===== config.mk =====
export PLATFORM = ihp-sg13g2
export DESIGN_NAME = vq6_elem_sel_flat
export DESIGN_NICKNAME = d
export VERILOG_FILES = /design/src/rtl/vq6_elem_sel_if.sv /design/src/rtl/vq6_elem_sel.sv /design/src/flat_wrapper.sv
export SDC_FILE = /design/constraint.sdc
export NUM_CORES = 1
export LEC_CHECK = 0
export ABC_AREA = 1
export BUFFER_PORTS_ARGS = -buffer_cell sg13g2_buf_1
export CELL_PAD_IN_SITES_DETAIL_PLACEMENT = 0
export CELL_PAD_IN_SITES_GLOBAL_PLACEMENT = 1
export CORE_MARGIN = 25
export CORE_UTILIZATION = 41
export DETAILED_ROUTE_END_ITERATION = 10
export GPL_ROUTABILITY_DRIVEN = 0
export PLACE_DENSITY = 0.85
export SLEW_MARGIN = 20
export SYNTH_ARGS = -nofsm -noshare
export SYNTH_HDL_FRONTEND = slang
export SYNTH_SLANG_ARGS = --single-unit

===== constraint.sdc =====
create_clock -name clk -period 2.3 [get_ports clk]
set_input_delay 0.46 -clock clk [delete_from_list [all_inputs] [get_ports clk]]
set_output_delay 0.46 -clock clk [all_outputs]
set_load 0.02 [all_outputs]

===== src/rtl/vq6_elem_sel_if.sv =====
// Sample/ranking input bundle and element-select/state output bundle for vq6_elem_sel.
interface vq6_elem_sel_if #(
    parameter int W = 8
);
    logic                in_vld;
    logic                in_rdy;
    logic [2:0]          code;
    logic [2:0]          ad0, ad1, ad2, ad3, ad4, ad5;
    logic [5:0]          sel;
    logic                sel_vld;
    logic signed [W-1:0] st0, st1, st2, st3, st4, st5;
    logic                err;

    modport master (
        output in_vld, code, ad0, ad1, ad2, ad3, ad4, ad5,
        input  in_rdy, sel, sel_vld, st0, st1, st2, st3, st4, st5, err
    );

    modport slave (
        input  in_vld, code, ad0, ad1, ad2, ad3, ad4, ad5,
        output in_rdy, sel, sel_vld, st0, st1, st2, st3, st4, st5, err
    );
endinterface


===== src/rtl/vq6_elem_sel.sv =====
// 6-element VQ DAC element selector + mismatch-shaping state; 7-cycle latency, one sample per 8 cycles,
// in_rdy low while busy. Define VQ6_SAT_EN to saturate element states instead of wrapping.
module vq6_elem_sel #(
    parameter int W = 8
) (
    input  logic          clk,
    input  logic          rst,
    vq6_elem_sel_if.slave bus
);
    typedef enum logic [1:0] {IDLE, SCAN, UPD} state_t;

    state_t              state_q, state_d;
    logic [2:0]          k_q, k_d;
    logic [2:0]          code_q, code_d;
    logic [2:0]          ad_q [6];
    logic [2:0]          ad_d [6];
    logic [5:0]          work_q, work_d;
    logic                bad_q, bad_d;
    logic [5:0]          sel_q, sel_d;
    logic                sel_vld_q, sel_vld_d;
    logic signed [W-1:0] st_q [6];
    logic signed [W-1:0] st_d [6];
    logic                err_q, err_d;

    logic [2:0]          ad_in [6];
    logic [5:0]          seen;
    logic [2:0]          ad_k;

`ifdef VQ6_SAT_EN
    localparam int WE = W + 2;
    localparam logic signed [W+1:0] ST_MAX = WE'((2 ** (W - 1)) - 1);
    localparam logic signed [W+1:0] ST_MIN = WE'(-(2 ** (W - 1)));
    logic signed [W+1:0] nxt;
`endif

    assign ad_in[0] = bus.ad0;
    assign ad_in[1] = bus.ad1;
    assign ad_in[2] = bus.ad2;
    assign ad_in[3] = bus.ad3;
    assign ad_in[4] = bus.ad4;
    assign ad_in[5] = bus.ad5;

    // A ranking is a permutation exactly when every address 0..5 shows up.
    always_comb begin
        seen = '0;
        for (int r = 0; r < 6; r++) begin
            for (int j = 0; j < 6; j++) begin
                if (ad_in[r] == 3'(j)) seen[j] = 1'b1;
            end
        end
    end

    always_comb begin
        ad_k = '0;
        for (int r = 0; r < 6; r++) begin
            if (k_q == 3'(r)) ad_k = ad_q[r];
        end
    end

    always_comb begin
        state_d   = state_q;
        k_d       = k_q;
        code_d    = code_q;
        ad_d      = ad_q;
        work_d    = work_q;
        bad_d     = bad_q;
        sel_d     = sel_q;
        sel_vld_d = 1'b0;
        st_d      = st_q;
        err_d     = err_q;
`ifdef VQ6_SAT_EN
        nxt       = '0;
`endif
        case (state_q)
            IDLE: begin
                if (bus.in_vld) begin
                    code_d  = (bus.code > 3'd6) ? 3'd6 : bus.code;
                    ad_d    = ad_in;
                    work_d  = '0;
                    k_d     = '0;
                    bad_d   = (bus.code > 3'd6) || !(&seen);
                    state_d = SCAN;
                end
            end
            SCAN: begin
                // Out-of-range addresses match no element; duplicates just re-set a bit.
                if (k_q < code_q) begin
                    for (int j = 0; j < 6; j++) begin
                        if (ad_k == 3'(j)) work_d[j] = 1'b1;
                    end
                end
                k_d = k_q + 3'd1;
                if (k_q == 3'd5) state_d = UPD;
            end
            UPD: begin
                sel_d     = work_q;
                sel_vld_d = 1'b1;
                for (int i = 0; i < 6; i++) begin
`ifdef VQ6_SAT_EN
                    nxt = {{2{st_q[i][W-1]}}, st_q[i]} + WE'(code_q)
                          - (work_q[i] ? WE'(6) : WE'(0));
                    if (nxt > ST_MAX)      st_d[i] = ST_MAX[W-1:0];
                    else if (nxt < ST_MIN) st_d[i] = ST_MIN[W-1:0];
                    else                   st_d[i] = nxt[W-1:0];
`else
                    st_d[i] = st_q[i] + W'(code_q) - (work_q[i] ? W'(6) : W'(0));
`endif
                end
                if (bad_q) err_d = 1'b1;
                state_d = IDLE;
            end
            default: state_d = IDLE;
        endcase
    end

    always_ff @(posedge clk or posedge rst) begin
        if (rst) begin
            state_q   <= IDLE;
            k_q       <= '0;
            code_q    <= '0;
            ad_q      <= '{default: '0};
            work_q    <= '0;
            bad_q     <= 1'b0;
            sel_q     <= '0;
            sel_vld_q <= 1'b0;
            st_q      <= '{default: '0};
            err_q     <= 1'b0;
        end else begin
            state_q   <= state_d;
            k_q       <= k_d;
            code_q    <= code_d;
            ad_q      <= ad_d;
            work_q    <= work_d;
            bad_q     <= bad_d;
            sel_q     <= sel_d;
            sel_vld_q <= sel_vld_d;
            st_q      <= st_d;
            err_q     <= err_d;
        end
    end

    assign bus.in_rdy  = (state_q == IDLE);
    assign bus.sel     = sel_q;
    assign bus.sel_vld = sel_vld_q;
    assign bus.st0     = st_q[0];
    assign bus.st1     = st_q[1];
    assign bus.st2     = st_q[2];
    assign bus.st3     = st_q[3];
    assign bus.st4     = st_q[4];
    assign bus.st5     = st_q[5];
    assign bus.err     = err_q;
endmodule


===== src/flat_wrapper.sv =====
// flat-port wrapper written by rule: the top's interface ports become plain ports
module vq6_elem_sel_flat 
#(
    parameter int W = 8
)
  (clk, rst, bus_in_vld, bus_code, bus_ad0, bus_ad1, bus_ad2, bus_ad3, bus_ad4, bus_ad5, bus_in_rdy, bus_sel, bus_sel_vld, bus_st0, bus_st1, bus_st2, bus_st3, bus_st4, bus_st5, bus_err);
  vq6_elem_sel_if #(.W(W)) bus_i ();
  input  logic clk;
  input  logic rst;
  input wire logic [$bits(bus_i.in_vld)-1:0] bus_in_vld;
  input wire logic [$bits(bus_i.code)-1:0] bus_code;
  input wire logic [$bits(bus_i.ad0)-1:0] bus_ad0;
  input wire logic [$bits(bus_i.ad1)-1:0] bus_ad1;
  input wire logic [$bits(bus_i.ad2)-1:0] bus_ad2;
  input wire logic [$bits(bus_i.ad3)-1:0] bus_ad3;
  input wire logic [$bits(bus_i.ad4)-1:0] bus_ad4;
  input wire logic [$bits(bus_i.ad5)-1:0] bus_ad5;
  output wire logic [$bits(bus_i.in_rdy)-1:0] bus_in_rdy;
  output wire logic [$bits(bus_i.sel)-1:0] bus_sel;
  output wire logic [$bits(bus_i.sel_vld)-1:0] bus_sel_vld;
  output wire logic [$bits(bus_i.st0)-1:0] bus_st0;
  output wire logic [$bits(bus_i.st1)-1:0] bus_st1;
  output wire logic [$bits(bus_i.st2)-1:0] bus_st2;
  output wire logic [$bits(bus_i.st3)-1:0] bus_st3;
  output wire logic [$bits(bus_i.st4)-1:0] bus_st4;
  output wire logic [$bits(bus_i.st5)-1:0] bus_st5;
  output wire logic [$bits(bus_i.err)-1:0] bus_err;
  assign bus_i.in_vld = bus_in_vld;
  assign bus_i.code = bus_code;
  assign bus_i.ad0 = bus_ad0;
  assign bus_i.ad1 = bus_ad1;
  assign bus_i.ad2 = bus_ad2;
  assign bus_i.ad3 = bus_ad3;
  assign bus_i.ad4 = bus_ad4;
  assign bus_i.ad5 = bus_ad5;
  assign bus_in_rdy = bus_i.in_rdy;
  assign bus_sel = bus_i.sel;
  assign bus_sel_vld = bus_i.sel_vld;
  assign bus_st0 = bus_i.st0;
  assign bus_st1 = bus_i.st1;
  assign bus_st2 = bus_i.st2;
  assign bus_st3 = bus_i.st3;
  assign bus_st4 = bus_i.st4;
  assign bus_st5 = bus_i.st5;
  assign bus_err = bus_i.err;
  vq6_elem_sel #(.W(W)) u_core (.clk(clk), .rst(rst), .bus(bus_i));
endmodule

# Word level (Yosys, flattened, before mapping)
# Cells that the tools add are included.
# W data, S select, Z words.
[totals] register_bits=89 wordCells=178 output_inout_bits=57 inputBits=24
[classes] n_addsub=13 eq_ne=51 n_reduce_logical=23 mux=64 magnitude_cmp=2
[ops] op="$add A8 B3 Y8" count=6
[ops] op="$eq A3 B2 Y1 const B" count=16
[ops] op="$eq A3 B3 Y1 const B" count=16
[ops] op="$sub A8 B8 Y8" count=6
[ops] op="$mux W1" count=43
[ops] op="$mux W3" count=14
[ops] op="$eq A3 B1 Y1 const B" count=8
[ops] op="$logic_not A3 Y1" count=8
[ops] op="$reduce_and A4 Y1" count=6
[ops] op="$ne A2 B1 Y1 const B" count=8
[ops] op="$mux W6" count=2
[ops] op="$pmux W6 S2" count=1
[ops] op="$reduce_and A2 Y1" count=4
[ops] op="$pmux W3 S2" count=1
[ops] op="$reduce_and A6 Y1" count=1
[ops] op="$mux W2" count=2
[ops] op="$pmux W2 S2" count=1
[ops] op="$add A3 B1 Y3 const B" count=1
[ops] op="$gt A3 B3 Y1 const B" count=1
[ops] op="$lt A3 B3 Y1" count=1
[ops] op="$eq A2 B1 Y1 const B" count=1
[ops] op="$eq A2 B2 Y1 const B" count=1
[ops] op="$logic_not A2 Y1" count=1
[ops] op="$ne A2 B2 Y1 const B" count=1
[ops] op="3 further kinds" count=3

# Depth between registers and ports, before layout
# Gate-level depths: netlist (run 1).
[depth] word_depth=11 mapped_depth=14 ltp_nobuf=13

# Worst setup path after synthesis (run 1)
# Ideal clock, no wire load.
[synth_path] path_type="reg-to-reg" from="register u_core.code_q[2]" to="register u_core.st_q, in the netlist u_core.bus.st0[7]" slack_ns=1.035 setup_ns=0.124 arrival_ns=1.141 synth_period_minus_slack_ns=1.265 path_stages_with_launch=12 path_cell_list="dfrbpq_1 buf_16 buf_16 xnor2_1 and2_1 a21oi_2 xnor2_1 nor2_1 nand2_1 o21ai_1 nand3_1 xnor2_1"
[synth_via] elab_chain_len=2
[synth_rtl] element="from (decl)" line="vq6_elem_sel.sv:14" rtl="logic [2:0] code_q, code_d;"
[synth_rtl] element="from (signal assigned)" line="vq6_elem_sel.sv:131" rtl="code_q <= code_d;"
[synth_rtl] element="$add A8 B3 Y8" line="vq6_elem_sel.sv:106" rtl="st_d[i] = st_q[i] + W'(code_q) - (work_q[i] ? W'(6) : W'(0));"
[synth_rtl] element="$sub A8 B8 Y8" line="vq6_elem_sel.sv:106"
[synth_rtl] element="to (signal assigned)" line="vq6_elem_sel.sv:137" rtl="st_q <= st_d;"
[synth_rtl] element="to (decl)" line="vq6_elem_sel.sv:21" rtl="logic signed [W-1:0] st_q [6];"
# No other way between the ends.
# A chain may end at the register's enable or synchronous reset.

# Worst setup path in the final report (run 1)
[layout_path] from="register u_core.code_q[2]" to="register u_core.st_q, in the netlist u_core.bus.st0[6]"
# The elaborated chain is that of the path after synthesis.

==> qor_table.md, run 1 <==
| Item | This run |
|---|---|
| Outcome | finished with violations |
| Violations in the final reports | max-fanout violations |
| Area fraction of the dominant cell type after synthesis | 43.7% |
| Total Neg Setup Slack | 0 ps |
| Placeable Area | 23500 um2 |
| Initial DRC Count | 196 |
| Routed wire length | 18600 um |
| Initial cell density of the core | 42.5% |
| Combinational group share of total power | 43.5% |
| Pin count of the biggest net entering global routing | 17 |
| Power spent charging and discharging nets | 3.23 mW |
| Area of combinational cells with multiple inputs | 4930 um2 |
| # Taps | 0 |
| Dominant cells by area after synthesis | dfrbpq_1 (44%), xnor2_1 (9.3%), nand2_1 (7.1%), nor2_1 (6.3%), a21oi_1 (4.7%) |
| Total of endpoints with negative setup slack in the final report | 0 |
| Flops & latches, synth | 89 |
| I/O Pins | 81 |
| Number of buffers created by CTS | 17 |
| Number of hold-slack violations in the final timing report | 0 |
| Type of origin of the critical path | flip-flop |
| WHS | 275 ps |
| Growth of design area from synthesis to finish | 13.2% |
| Area used by sequential logic in the layout | 4360 um2 |
| Leak Pwr | 819 nW |
| Instance area at placement | 10500 um2 |
| Sequential share of the synthesized area | 43.7% |
| Clock-pin slew of the registers on the worst-case setup and hold paths | 30 ps |
| Reg2reg setup slack | 700 ps |
| Category of the critical setup timing path | flip-flop to flip-flop |
| Row count | 40 |
| Detailed placement HPWL | 15100 um |
| Vias | 4722 |
| Fillcell total | 1415 |
| Buffers added on ports | 80 |
| Routed len/inst | 23.0 um |
| Power density of the placed cells | 787 nW/um2 |
| Layout Nets | 829 |
| Area enclosed by the die boundary | 42500 um2 |
| Post-synth top area cell | dfrbpq_1 |
| Count of yosys warnings during synthesis | 1 |
| Part of the total power dissipated in the clock network | 17.2% |
| Slew at the pin closest to its max-slew limit | 345 ps |
| Max frequency | 624 MHz |
| Max-cap violation count | 0 |
| Final antenna diode count | 0 |
| Worst setup skew after layout | 14.1 ps |
| H-tree level count | 4 |
| Design internal power | 5.66 mW |
| Prevailing post-synth register cell | dfrbpq_1 |
| Highest fanout seen on the critical path | 8 |
| Clk Tree Root Cell | buf_8 |
| Hold Path Class | flip-flop to flip-flop |
| Post-CTS setup buffer count | 0 |
| Slew Limit Fails | 0 |
| Die W | 206 um |
| Arrival @ worst endpoint | 1770 ps |
| Antenna Violating Nets Remaining | 0 |
| Switching fraction of total power | 36.3% |
| Unrepaired setup endpoints after global routing | no |
| Required arrival time at the worst endpoint | 2470 ps |
| Post-cts resize count | 0 |
| All-layer global routing usage | 5.89% |
| Height of the die | 206 um |
| Maximum root-to-sink buffer count | 2 |
| Area of all placed cells without fillers | 11300 um2 |
| GRT overflow | 0 |
| Number of instances in the synthesized netlist | 694 |
| Post-route clock period utilization | 69.7% |
| Max-fanout violation count | 1 |
| Tightest slew margin relative to the limit | 86.3% |
| Netlist area before placement | 9980 um2 |
| Length of the first detailed-routing pass in iterations | 4 |
| Period minus WS final | 1600 ps |
| Library cells used by synthesis | 30 |
| Global-route wire length before repair | 29400 um |
| CTS hold repair buffers | 0 |
| Via count of the first global-routing pass | 4758 |
| Antenna violations before repair | 0 |
| Type of destination of the critical path | flip-flop |
| Core Util, Final | 48.1% |
| Syn_area_per_cell | 14.4 um2 |
| Number of sinks driven by the clock tree | 89 |
| Sequential share of power | 39.3% |
| Post-route DRC violation count | 0 |
| Peak ir drop on the vdd network | 18.0 mV |
| Proportion of layout cells with a drive suffix above 1 | 5.19% |
| Net Count, Synth | 718 |
| Average vias per placed instance | 5.83 |
| TritonCTS clock tree | built |
| Worst-skew pair later-pin latency | 300 ps |
critical path: stages, from the launching register on:
cell and delay (ps):
dfrbpq_1 270, buf_1 250, xnor2_1 170, and2_1 130, a21oi_2 40, xnor2_1 150, o21ai_1 180, nand2b_1 110
nand2_1 50, nand2b_1 60, nand3_1 40, nand2_1 40
registers in the layout, summed over array words and instances, names as in the netlist:
signal	count
u_core.state_q	2
u_core.bus.st2	8
u_core.bus.st1	8
u_core.code_q	3
u_core.bus.sel	6
u_core.bus.st4	8
u_core.work_q	6
u_core.bus.sel_vld	1
u_core.bus.st0	8
u_core.ad_q	18
u_core.bus.st3	8
u_core.bad_q	1
u_core.bus.err	1
u_core.bus.st5	8
u_core.k_q	3
cells by family (layout without fill, tap and decap cells):
kind of cell | Yosys count | after routing | share of synthesized area, %
AND/OR/NAND/NOR | 299 | 299 | 24.3
flip-flops | 89 | 89 | 43.7
XOR/XNOR | 80 | 80 | 11.6
AO/OA/AOI/OAI | 129 | 129 | 12.8
buffers and inverters | 94 | 210 | 6.98
multiplexers | 3 | 3 | 0.545
power by group through the flow:
| stage | registers [mW] | logic [mW] | clock network (mW) |
|---|---|---|---|
| floorplan | 3.59 | 3.02 | 0 |
| global placement | 3.51 | 3.83 | 0 |
| detailed placement | 3.52 | 3.87 | 0 |
| CTS | 3.50 | 3.89 | 1.56 |
| global route | 3.58 | 4.32 | 1.62 |
| finish | 3.50 | 3.88 | 1.53 |
synthesized netlist by cell type (3+ instances only):
| cell type | count |
|---|---|
| nand2_1 | 97 |
| dfrbpq_1 | 89 |
| nor2_1 | 87 |
| inv_1 | 68 |
| xnor2_1 | 64 |
| a21oi_1 | 52 |
| nand3_1 | 42 |
| o21ai_1 | 41 |
| a22oi_1 | 21 |
| nand2b_1 | 17 |
| buf_1 | 16 |
| xor2_1 | 16 |
| nor3_1 | 14 |
| nand4_1 | 12 |
| a21oi_2 | 10 |
| nor2b_1 | 10 |
| nand2_2 | 7 |
| a21o_1 | 4 |
| and2_1 | 4 |
| buf_4 | 4 |
| mux2_1 | 3 |
| nor2_2 | 3 |
layout by cell type (no fill, tap or decap), drive strengths merged, types with 4 or more instances in the layout:
cell	instances
buf	133
nand2	104
nand3	42
a21o	4
nand4	12
nor2	90
nor3	14
a22oi	21
xor2	16
xnor2	64
dfrbpq	89
and2	4
nand2b	17
o21ai	41
a21oi	62
nor2b	11
inv	77
layout make-up:
| cell class | count | area share, % |
|---|---|---|
| multi-input combinational | 511 | 43.6 |
| sequential | 89 | 38.6 |
| timing repair buffer | 116 | 7.48 |
| clock buffer | 17 | 6.63 |
| inverter | 70 | 3.40 |
| clock inverter | 7 | 0.337 |
path summary, 6_finish.rpt:
path	end	startpoint	cells after the start
max	u_core.bus.st0[6]$_DFFE_PP0P_	u_core.code_q[2]$_DFFE_PP0P_	11
min	u_core.bus.st4[7]$_DFFE_PP0P_	u_core.bus.st4[7]$_DFFE_PP0P_	1
max reg2reg	u_core.bus.st0[6]$_DFFE_PP0P_	u_core.code_q[2]$_DFFE_PP0P_	11
min reg2reg	u_core.bus.st4[7]$_DFFE_PP0P_	u_core.bus.st4[7]$_DFFE_PP0P_	1
max in group asynchronous	u_core.ad_q[6]$_DFFE_PP0P_	rst	5
min in group asynchronous	u_core.bus.st2[2]$_DFFE_PP0P_	rst	2
layer usage:
metal,up-vias,GRT usage [%],share of wire [%],wire (um)
Metal1,2570,-,-,-
Metal2,2098,13.9,50,9400
Metal3,54,10.0,47,8820
Metal4,0,0,2.1,397
Metal5,-,0,0,0
stage by stage:
stage / setup slack, ps / instances / power (mW)
CTS: 701 / 810 / 8.95
finish: 698 / 810 / 8.90
floorplan: 94.0 / 694 / 6.61
global route: 515 / 810 / 9.52
detailed placement: 694 / 786 / 7.39
global placement: 705 / 786 / 7.34
Note: power is estimated with default switching activity, not from simulation.
==> run 2, diff against run 1 <==
--- a/config.mk
+++ b/config.mk
@@ -10,10 +10,10 @@
 export CELL_PAD_IN_SITES_DETAIL_PLACEMENT = 0
 export CELL_PAD_IN_SITES_GLOBAL_PLACEMENT = 1
 export CORE_MARGIN = 25
-export CORE_UTILIZATION = 41
+export CORE_UTILIZATION = 46
 export DETAILED_ROUTE_END_ITERATION = 10
 export GPL_ROUTABILITY_DRIVEN = 0
-export PLACE_DENSITY = 0.85
+export PLACE_DENSITY = 0.9
 export SLEW_MARGIN = 20
 export SYNTH_ARGS = -nofsm -noshare
 export SYNTH_HDL_FRONTEND = slang
==> constraint.sdc (replaced) <==
create_clock -name clk -period 1.6 [get_ports clk]
set_input_delay 0.32 -clock clk [delete_from_list [all_inputs] [get_ports clk]]
set_output_delay 0.32 -clock clk [all_outputs]
set_load 0.02 [all_outputs]
==> qor_table.md, run 2 (synthesized netlist as in run 1, its figures left out) <==
| Item | This run |
|---|---|
| Global-route wire length before repair | 31400 um |
| Max FFs per register | 18 |
| Hold Path Class | input pin to flip-flop |
| Final antenna diode count | 0 |
| Type of destination of the critical path | flip-flop |
| Required arrival time at the worst endpoint | 1780 ps |
| Worst-skew pair later-pin latency | 300 ps |
| Fillcell total | 1170 |
| Leak Pwr | 672 nW |
| Via count of the first global-routing pass | 4971 |
| Initial DRC Count | 268 |
| Antenna Violating Nets Remaining | 0 |
| Unrepaired setup endpoints after global routing | no |
| Outcome | finished with violations |
| Tightest slew margin relative to the limit | 85.2% |
| Commonest non-fill, non-tap cell in the layout | buf_1 |
| Worst setup skew after layout | 9.25 ps |
| Number of hold-slack violations in the final timing report | 0 |
| # Taps | 0 |
| Max frequency | 694 MHz |
| Clk Tree Root Cell | buf_8 |
| Initial cell density of the core | 47.3% |
| Row count | 38 |
| Most used cells in the layout excluding fill and tap cells | buf_1 (116), nand2_1 (97), dfrbpq_1 (88) |
| Number of buffers created by CTS | 17 |
| Violations in the final reports | max-fanout violations |
| Max-fanout violation count | 1 |
| Slew Limit Fails | 0 |
| H-tree level count | 4 |
| Peak ir drop on the vdd network | 20.8 mV |
| Slew at the pin closest to its max-slew limit | 371 ps |
| CTS hold repair buffers | 0 |
| Type of origin of the critical path | flip-flop |
| Max-cap violation count | 0 |
| Worst Setup Slack, final | 160 ps |
| Placeable Area | 21100 um2 |
| TritonCTS clock tree | built |
| All-layer global routing usage | 6.84% |
| Power density of the placed cells | 1140 nW/um2 |
| Height of the die | 197 um |
| Register ranked first by flip-flop count | u_core.ad_q |
| Highest fanout seen on the critical path | 7 |
| Vias | 4919 |
| Post-CTS setup buffer count | 0 |
| Layout Nets | 836 |
| Post-cts resize count | 0 |
| Number of sinks driven by the clock tree | 89 |
| Clock-pin slew of the registers on the worst-case setup and hold paths | 30 ps |
| Antenna violations before repair | 0 |
| Length of the first detailed-routing pass in iterations | 4 |
| Routed len/inst | 23.8 um |
| Worst slack after detailed placement | 137 ps |
| Arrival @ worst endpoint | 1620 ps |
| Average vias per placed instance | 6.02 |
| Post-route DRC violation count | 0 |
| Die W | 197 um |
| Total Neg Setup Slack | 0 ps |
| Pin count of the biggest net entering global routing | 17 |
| Buffers added on ports | 80 |
| I/O Pins | 81 |
| Total of endpoints with negative setup slack in the final report | 0 |
| Proportion of layout cells with a drive suffix above 1 | 6.00% |
| Core Util, Final | 54.0% |
| Maximum root-to-sink buffer count | 2 |
| GRT overflow | 0 |
| Growth of design area from synthesis to finish | 14.0% |
| Post-route clock period utilization | 90.0% |
| Detailed placement HPWL | 15800 um |
| Area enclosed by the die boundary | 38900 um2 |
| Category of the critical setup timing path | flip-flop to flip-flop |
| Period minus WS final | 1440 ps |
| Routed wire length | 19500 um |
-- run 2: routing by layer --
metal / up-vias / global-route usage (%) / routed length [um]
Metal5: - / 0 / 7
Metal3: 117 / 10.7 / 8560
Metal2: 2200 / 17.1 / 10100
Metal4: 2 / 0.273 / 834
Metal1: 2600 / - / -
-- run 2: metrics by stage --
step           total power, mW  hold slack [ps]  area, um2  cells
2_1_floorplan             9.49              268       9990    694
3_3_place_gp              10.5              269      10600    793
3_5_place_dp              10.7              271      10600    793
4_1_cts                   13.0              212      11400    817
5_1_grt                   13.8              233      11400    817
6_report                  12.9              221      11400    817
-- run 2: layout make-up --
class                      count  area, um2  area share (%)
timing repair buffer         123        920            8.08
clock inverter                 7       38.1           0.335
sequential                    89       4360            38.3
clock buffer                  17        749            6.58
inverter                      70        386            3.39
multi-input combinational    511       4930            43.3
-- run 2: final timing paths --
kind | endpoint | from | cells after the start | slack, ps
hold reg to reg | u_core.bus.st3[7]$_DFFE_PP0P_ | u_core.bus.st3[7]$_DFFE_PP0P_ | 1 | 270
setup / recovery | u_core.bus.st1[6]$_DFFE_PP0P_ | u_core.code_q[2]$_DFFE_PP0P_ | 10 | 160
hold / removal | u_core.code_q[0]$_DFFE_PP0P_ | bus_code[0] | 3 | 220
max in group asynchronous | u_core.bus.sel[4]$_DFFE_PP0P_ | rst | 4 | 810
min in group asynchronous | u_core.bus.st2[5]$_DFFE_PP0P_ | rst | 2 | 310
setup reg to reg | u_core.bus.st1[6]$_DFFE_PP0P_ | u_core.code_q[2]$_DFFE_PP0P_ | 10 | 160
-- run 2: critical path, cell delays in order (launching register included) --
cell and delay, ps:
dfrbpq_1 250, buf_8 130, xnor2_1 120, a21oi_2 120, xnor2_1 170, o21ai_1 180
nand3_1 140, nand2_1 80, nand2_2 50, nand3_1 40, nand2_1 40
-- run 2: power breakdown --
| group | switching, mW | total, mW | internal (mW) |
|---|---|---|---|
| clock | 0.701 | 2.21 | 1.51 |
| sequential | 0.678 | 5.02 | 4.35 |
| combinational | 3.38 | 5.70 | 2.32 |
==> run 3, diff against run 2 <==
--- a/config.mk
+++ b/config.mk
@@ -5,16 +5,14 @@
 export SDC_FILE = /design/constraint.sdc
 export NUM_CORES = 1
 export LEC_CHECK = 0
-export ABC_AREA = 1
 export BUFFER_PORTS_ARGS = -buffer_cell sg13g2_buf_1
 export CELL_PAD_IN_SITES_DETAIL_PLACEMENT = 0
 export CELL_PAD_IN_SITES_GLOBAL_PLACEMENT = 1
 export CORE_MARGIN = 25
-export CORE_UTILIZATION = 46
+export CORE_UTILIZATION = 47
 export DETAILED_ROUTE_END_ITERATION = 10
 export GPL_ROUTABILITY_DRIVEN = 0
 export PLACE_DENSITY = 0.9
-export SLEW_MARGIN = 20
 export SYNTH_ARGS = -nofsm -noshare
 export SYNTH_HDL_FRONTEND = slang
 export SYNTH_SLANG_ARGS = --single-unit
==> qor_table.md, run 3 <==
| Item | This run |
|---|---|
| Highest fanout seen on the critical path | 8 |
| Type of destination of the critical path | flip-flop |
| Routed Metal4 length | 460 um |
| Antenna Violating Nets Remaining | 0 |
| Length of the first detailed-routing pass in iterations | 5 |
| Tightest slew margin relative to the limit | 84.5% |
| CTS hold repair buffers | 0 |
| Standard cell with the maximum stage delay on the critical path | o21ai_1 |
| Switching fraction of total power | 31.5% |
| Critical-path cell list | buf_1 > xnor2_1 > o21ai_1 > and3_1 > mux2_1 > xor2_1 |
| Number of buffers created by CTS | 17 |
| Die W | 195 um |
| Clk Tree Root Cell | buf_8 |
| Post-synth top area cell | dfrbpq_1 |
| Max-cap violation count | 0 |
| Capture point of the worst reg-to-reg path | u_core.bus.st0[7]$_DFFE_PP0P_ |
| Category of the critical setup timing path | flip-flop to flip-flop |
| Via count of the first global-routing pass | 4652 |
| Total of endpoints with negative setup slack in the final report | 0 |
| Metal4 routing resource usage after global routing | 0.0457% |
| Prevailing post-synth register cell | dfrbpq_1 |
| H-tree level count | 4 |
| Initial cell density of the core | 49.0% |
| Worst-skew pair later-pin latency | 300 ps |
| Hold Crit Start | bus_code[2] |
| Sequential share of the synthesized area | 44.2% |
| Max frequency | 681 MHz |
| Slew at the pin closest to its max-slew limit | 388 ps |
| Routed wire length | 18600 um |
| Maximum root-to-sink buffer count | 2 |
| Hold Path Class | input pin to flip-flop |
| Reg2reg setup slack | 130 ps |
| Instance area at placement | 10400 um2 |
| Syn_area_per_cell | 16.4 um2 |
| Global routing usage on Metal2 | 17.3% |
| Growth of design area from synthesis to finish | 13.1% |
| Proportion of layout cells with a drive suffix above 1 | 5.26% |
| Maximum single-stage delay on the critical path | 310 ps |
| Violations in the final reports | max-fanout violations |
| Outcome | finished with violations |
| Post-route DRC violation count | 0 |
| Global Route Metal3 Usage | 10.2% |
| Commonest non-fill, non-tap cell in the layout | buf_1 |
| Routed len/inst | 25.7 um |
| Dominant cell by count in the synthesized netlist | dfrbpq_1 |
| Total Neg Setup Slack | 0 ps |
| Dominant cells by area after synthesis | dfrbpq_1 (44%), xnor2_1 (9.3%), mux2_1 (6.1%), nand2_1 (3.8%), o21ai_1 (3.4%) |
| Max-fanout violation count | 1 |
| Post-route clock period utilization | 91.8% |
| Row count | 37 |
| Pin count of the biggest net entering global routing | 17 |
| TritonCTS clock tree | built |
| Required arrival time at the worst endpoint | 1770 ps |
| Peak ir drop on the vdd network | 13.9 mV |
| Hold Path Sink | u_core.code_q[2]$_DFFE_PP0P_ |
| Height of the die | 195 um |
| Area enclosed by the die boundary | 38000 um2 |
| Sum of buffers and inverters on the critical path | 1 |
| Clock-pin slew of the registers on the worst-case setup and hold paths | 30 ps |
| Netlist area before placement | 9870 um2 |
| Sequential share of power | 45.4% |
| Initial DRC Count | 261 |
| Global routing's busiest layer | Metal2 |
| Leak Pwr | 626 nW |
| Most used cells in the layout excluding fill and tap cells | buf_1 (131), dfrbpq_1 (89), xnor2_1 (63) |
| Number of instances in the synthesized netlist | 603 |
| Unrepaired setup endpoints after global routing | no |
| All-layer global routing usage | 6.68% |
| R2R Path Start | u_core.code_q[2]$_DFFE_PP0P_ |
| Most numerous cell types in the synthesized netlist | dfrbpq_1 (89), xnor2_1 (63), nand2_1 (51) |
| Layout Nets | 742 |
| Flops & latches, synth | 89 |
| Critical Path Stages | 6 |
| Number of sinks driven by the clock tree | 89 |
| Max FFs per register | 18 |
| Global-route wire length before repair | 30200 um |
| Number of hold-slack violations in the final timing report | 0 |
| Path depth of the worst reg2reg path | 6 |
| Placeable Area | 20100 um2 |
| # Taps | 0 |
| Vias | 4528 |
| Area of all placed cells without fillers | 11200 um2 |
| Slew Limit Fails | 0 |
| Average vias per placed instance | 6.26 |
| Post-CTS setup buffer count | 0 |
| Delay-heaviest family, CP | compound AO/OA/AOI/OAI gates |
| Design internal power | 7.46 mW |
| Register ranked first by flip-flop count | u_core.ad_q |
| I/O Pins | 81 |
| DR WL Metal3 | 8050 um |
| GRT overflow | 0 |
| Buffers added on ports | 80 |
| Combinational group share of total power | 34.3% |
| Part of the total power dissipated in the clock network | 20.3% |
| Antenna violations before repair | 0 |
| Type of origin of the critical path | flip-flop |
| Power spent charging and discharging nets | 3.42 mW |
| Final antenna diode count | 0 |
| Period minus WS final | 1470 ps |
| Total routed wire length on the Metal2 layer | 10100 um |
| Power density of the placed cells | 975 nW/um2 |
| Detailed placement HPWL | 15000 um |
| Worst setup skew after layout | 7.17 ps |
| Library cells used by synthesis | 36 |
| Net Count, Synth | 627 |
| Area fraction of the dominant cell type after synthesis | 44.2% |
| Fillcell total | 1106 |
| Worst hold path depth | 3 |
| Count of yosys warnings during synthesis | 1 |
| Arrival @ worst endpoint | 1640 ps |
## run 3: worst max path at each step
| stage | startpoint | to | slack (ps) |
|---|---|---|---|
| after floorplan | rst | u_core.ad_q[0]$_DFFE_PP0P_ | 300 |
| after global routing | u_core.code_q[2]$_DFFE_PP0P_ | u_core.bus.st0[7]$_DFFE_PP0P_ | 5 |
| final | u_core.code_q[2]$_DFFE_PP0P_ | u_core.bus.st0[7]$_DFFE_PP0P_ | 130 |
| after global placement | u_core.code_q[1]$_DFFE_PP0P_ | u_core.bus.st3[5]$_DFFE_PP0P_ | 180 |
| after CTS | u_core.code_q[1]$_DFFE_PP0P_ | u_core.bus.st3[5]$_DFFE_PP0P_ | 110 |
| after detailed placement | u_core.code_q[1]$_DFFE_PP0P_ | u_core.bus.st3[5]$_DFFE_PP0P_ | 140 |
## run 3: what timing repair did
item / in CTS / in global routing
endpoints found under the setup margin: 0 / 4
endpoints found under the hold margin: 0 / 0
gates resized for setup: 0 / 1
## run 3: routing by layer
metal	vias to the layer above	part of all wire, %
Metal3	112	43
Metal1	2369	-
Metal2	2047	54
Metal4	0	2.5
Metal5	-	0
## run 3: power groups by stage
stage	Sequential, mW	Combinational (mW)	Clock (mW)
floorplan	5.00	2.96	0
global placement	4.93	3.61	0
detailed placement	4.97	3.73	0
CTS	4.95	3.75	2.24
global route	5.06	4.12	2.33
finish	4.94	3.74	2.21
## run 3: worst reg2reg max path, stage by stage, from the launching register on
cell,delay [ps]
dfrbpq_1,240
buf_1,230
xnor2_1,140
o21ai_1,310
and3_1,210
mux2_1,110
xor2_1,100
## run 3: logic make-up after synthesis
| group | count (synthesis) | synth area share, % |
|---|---|---|
| simple gates | 227 | 20.3 |
| compound gates | 108 | 11.4 |
| flops | 89 | 44.2 |
| xor+xnor | 74 | 10.9 |
| buf+inv | 71 | 6.91 |
| mux | 34 | 6.27 |
## run 3: final cells by class
cell class | instances | area [um2] | share of cell area (%)
Multi-Input combinational cell | 443 | 4830 | 43.3
Sequential cell | 89 | 4360 | 39.1
Clock inverter | 7 | 38.1 | 0.341
Clock buffer | 17 | 749 | 6.71
Timing Repair Buffer | 139 | 1030 | 9.22
Inverter | 28 | 158 | 1.41
## run 3: per-stage QoR
step | utilization (%) | hold slack, ps | worst slack [ps] | power, mW | std cells
detailed placement | 51.5 | 269 | 138 | 8.71 | 699
global placement | 51.5 | 268 | 179 | 8.55 | 699
CTS | 55.4 | 189 | 109 | 10.9 | 723
floorplan | - | 260 | 296 | 7.95 | 603
global route | 55.4 | 203 | 5.25 | 11.5 | 723
finish | 55.4 | 200 | 131 | 10.9 | 723
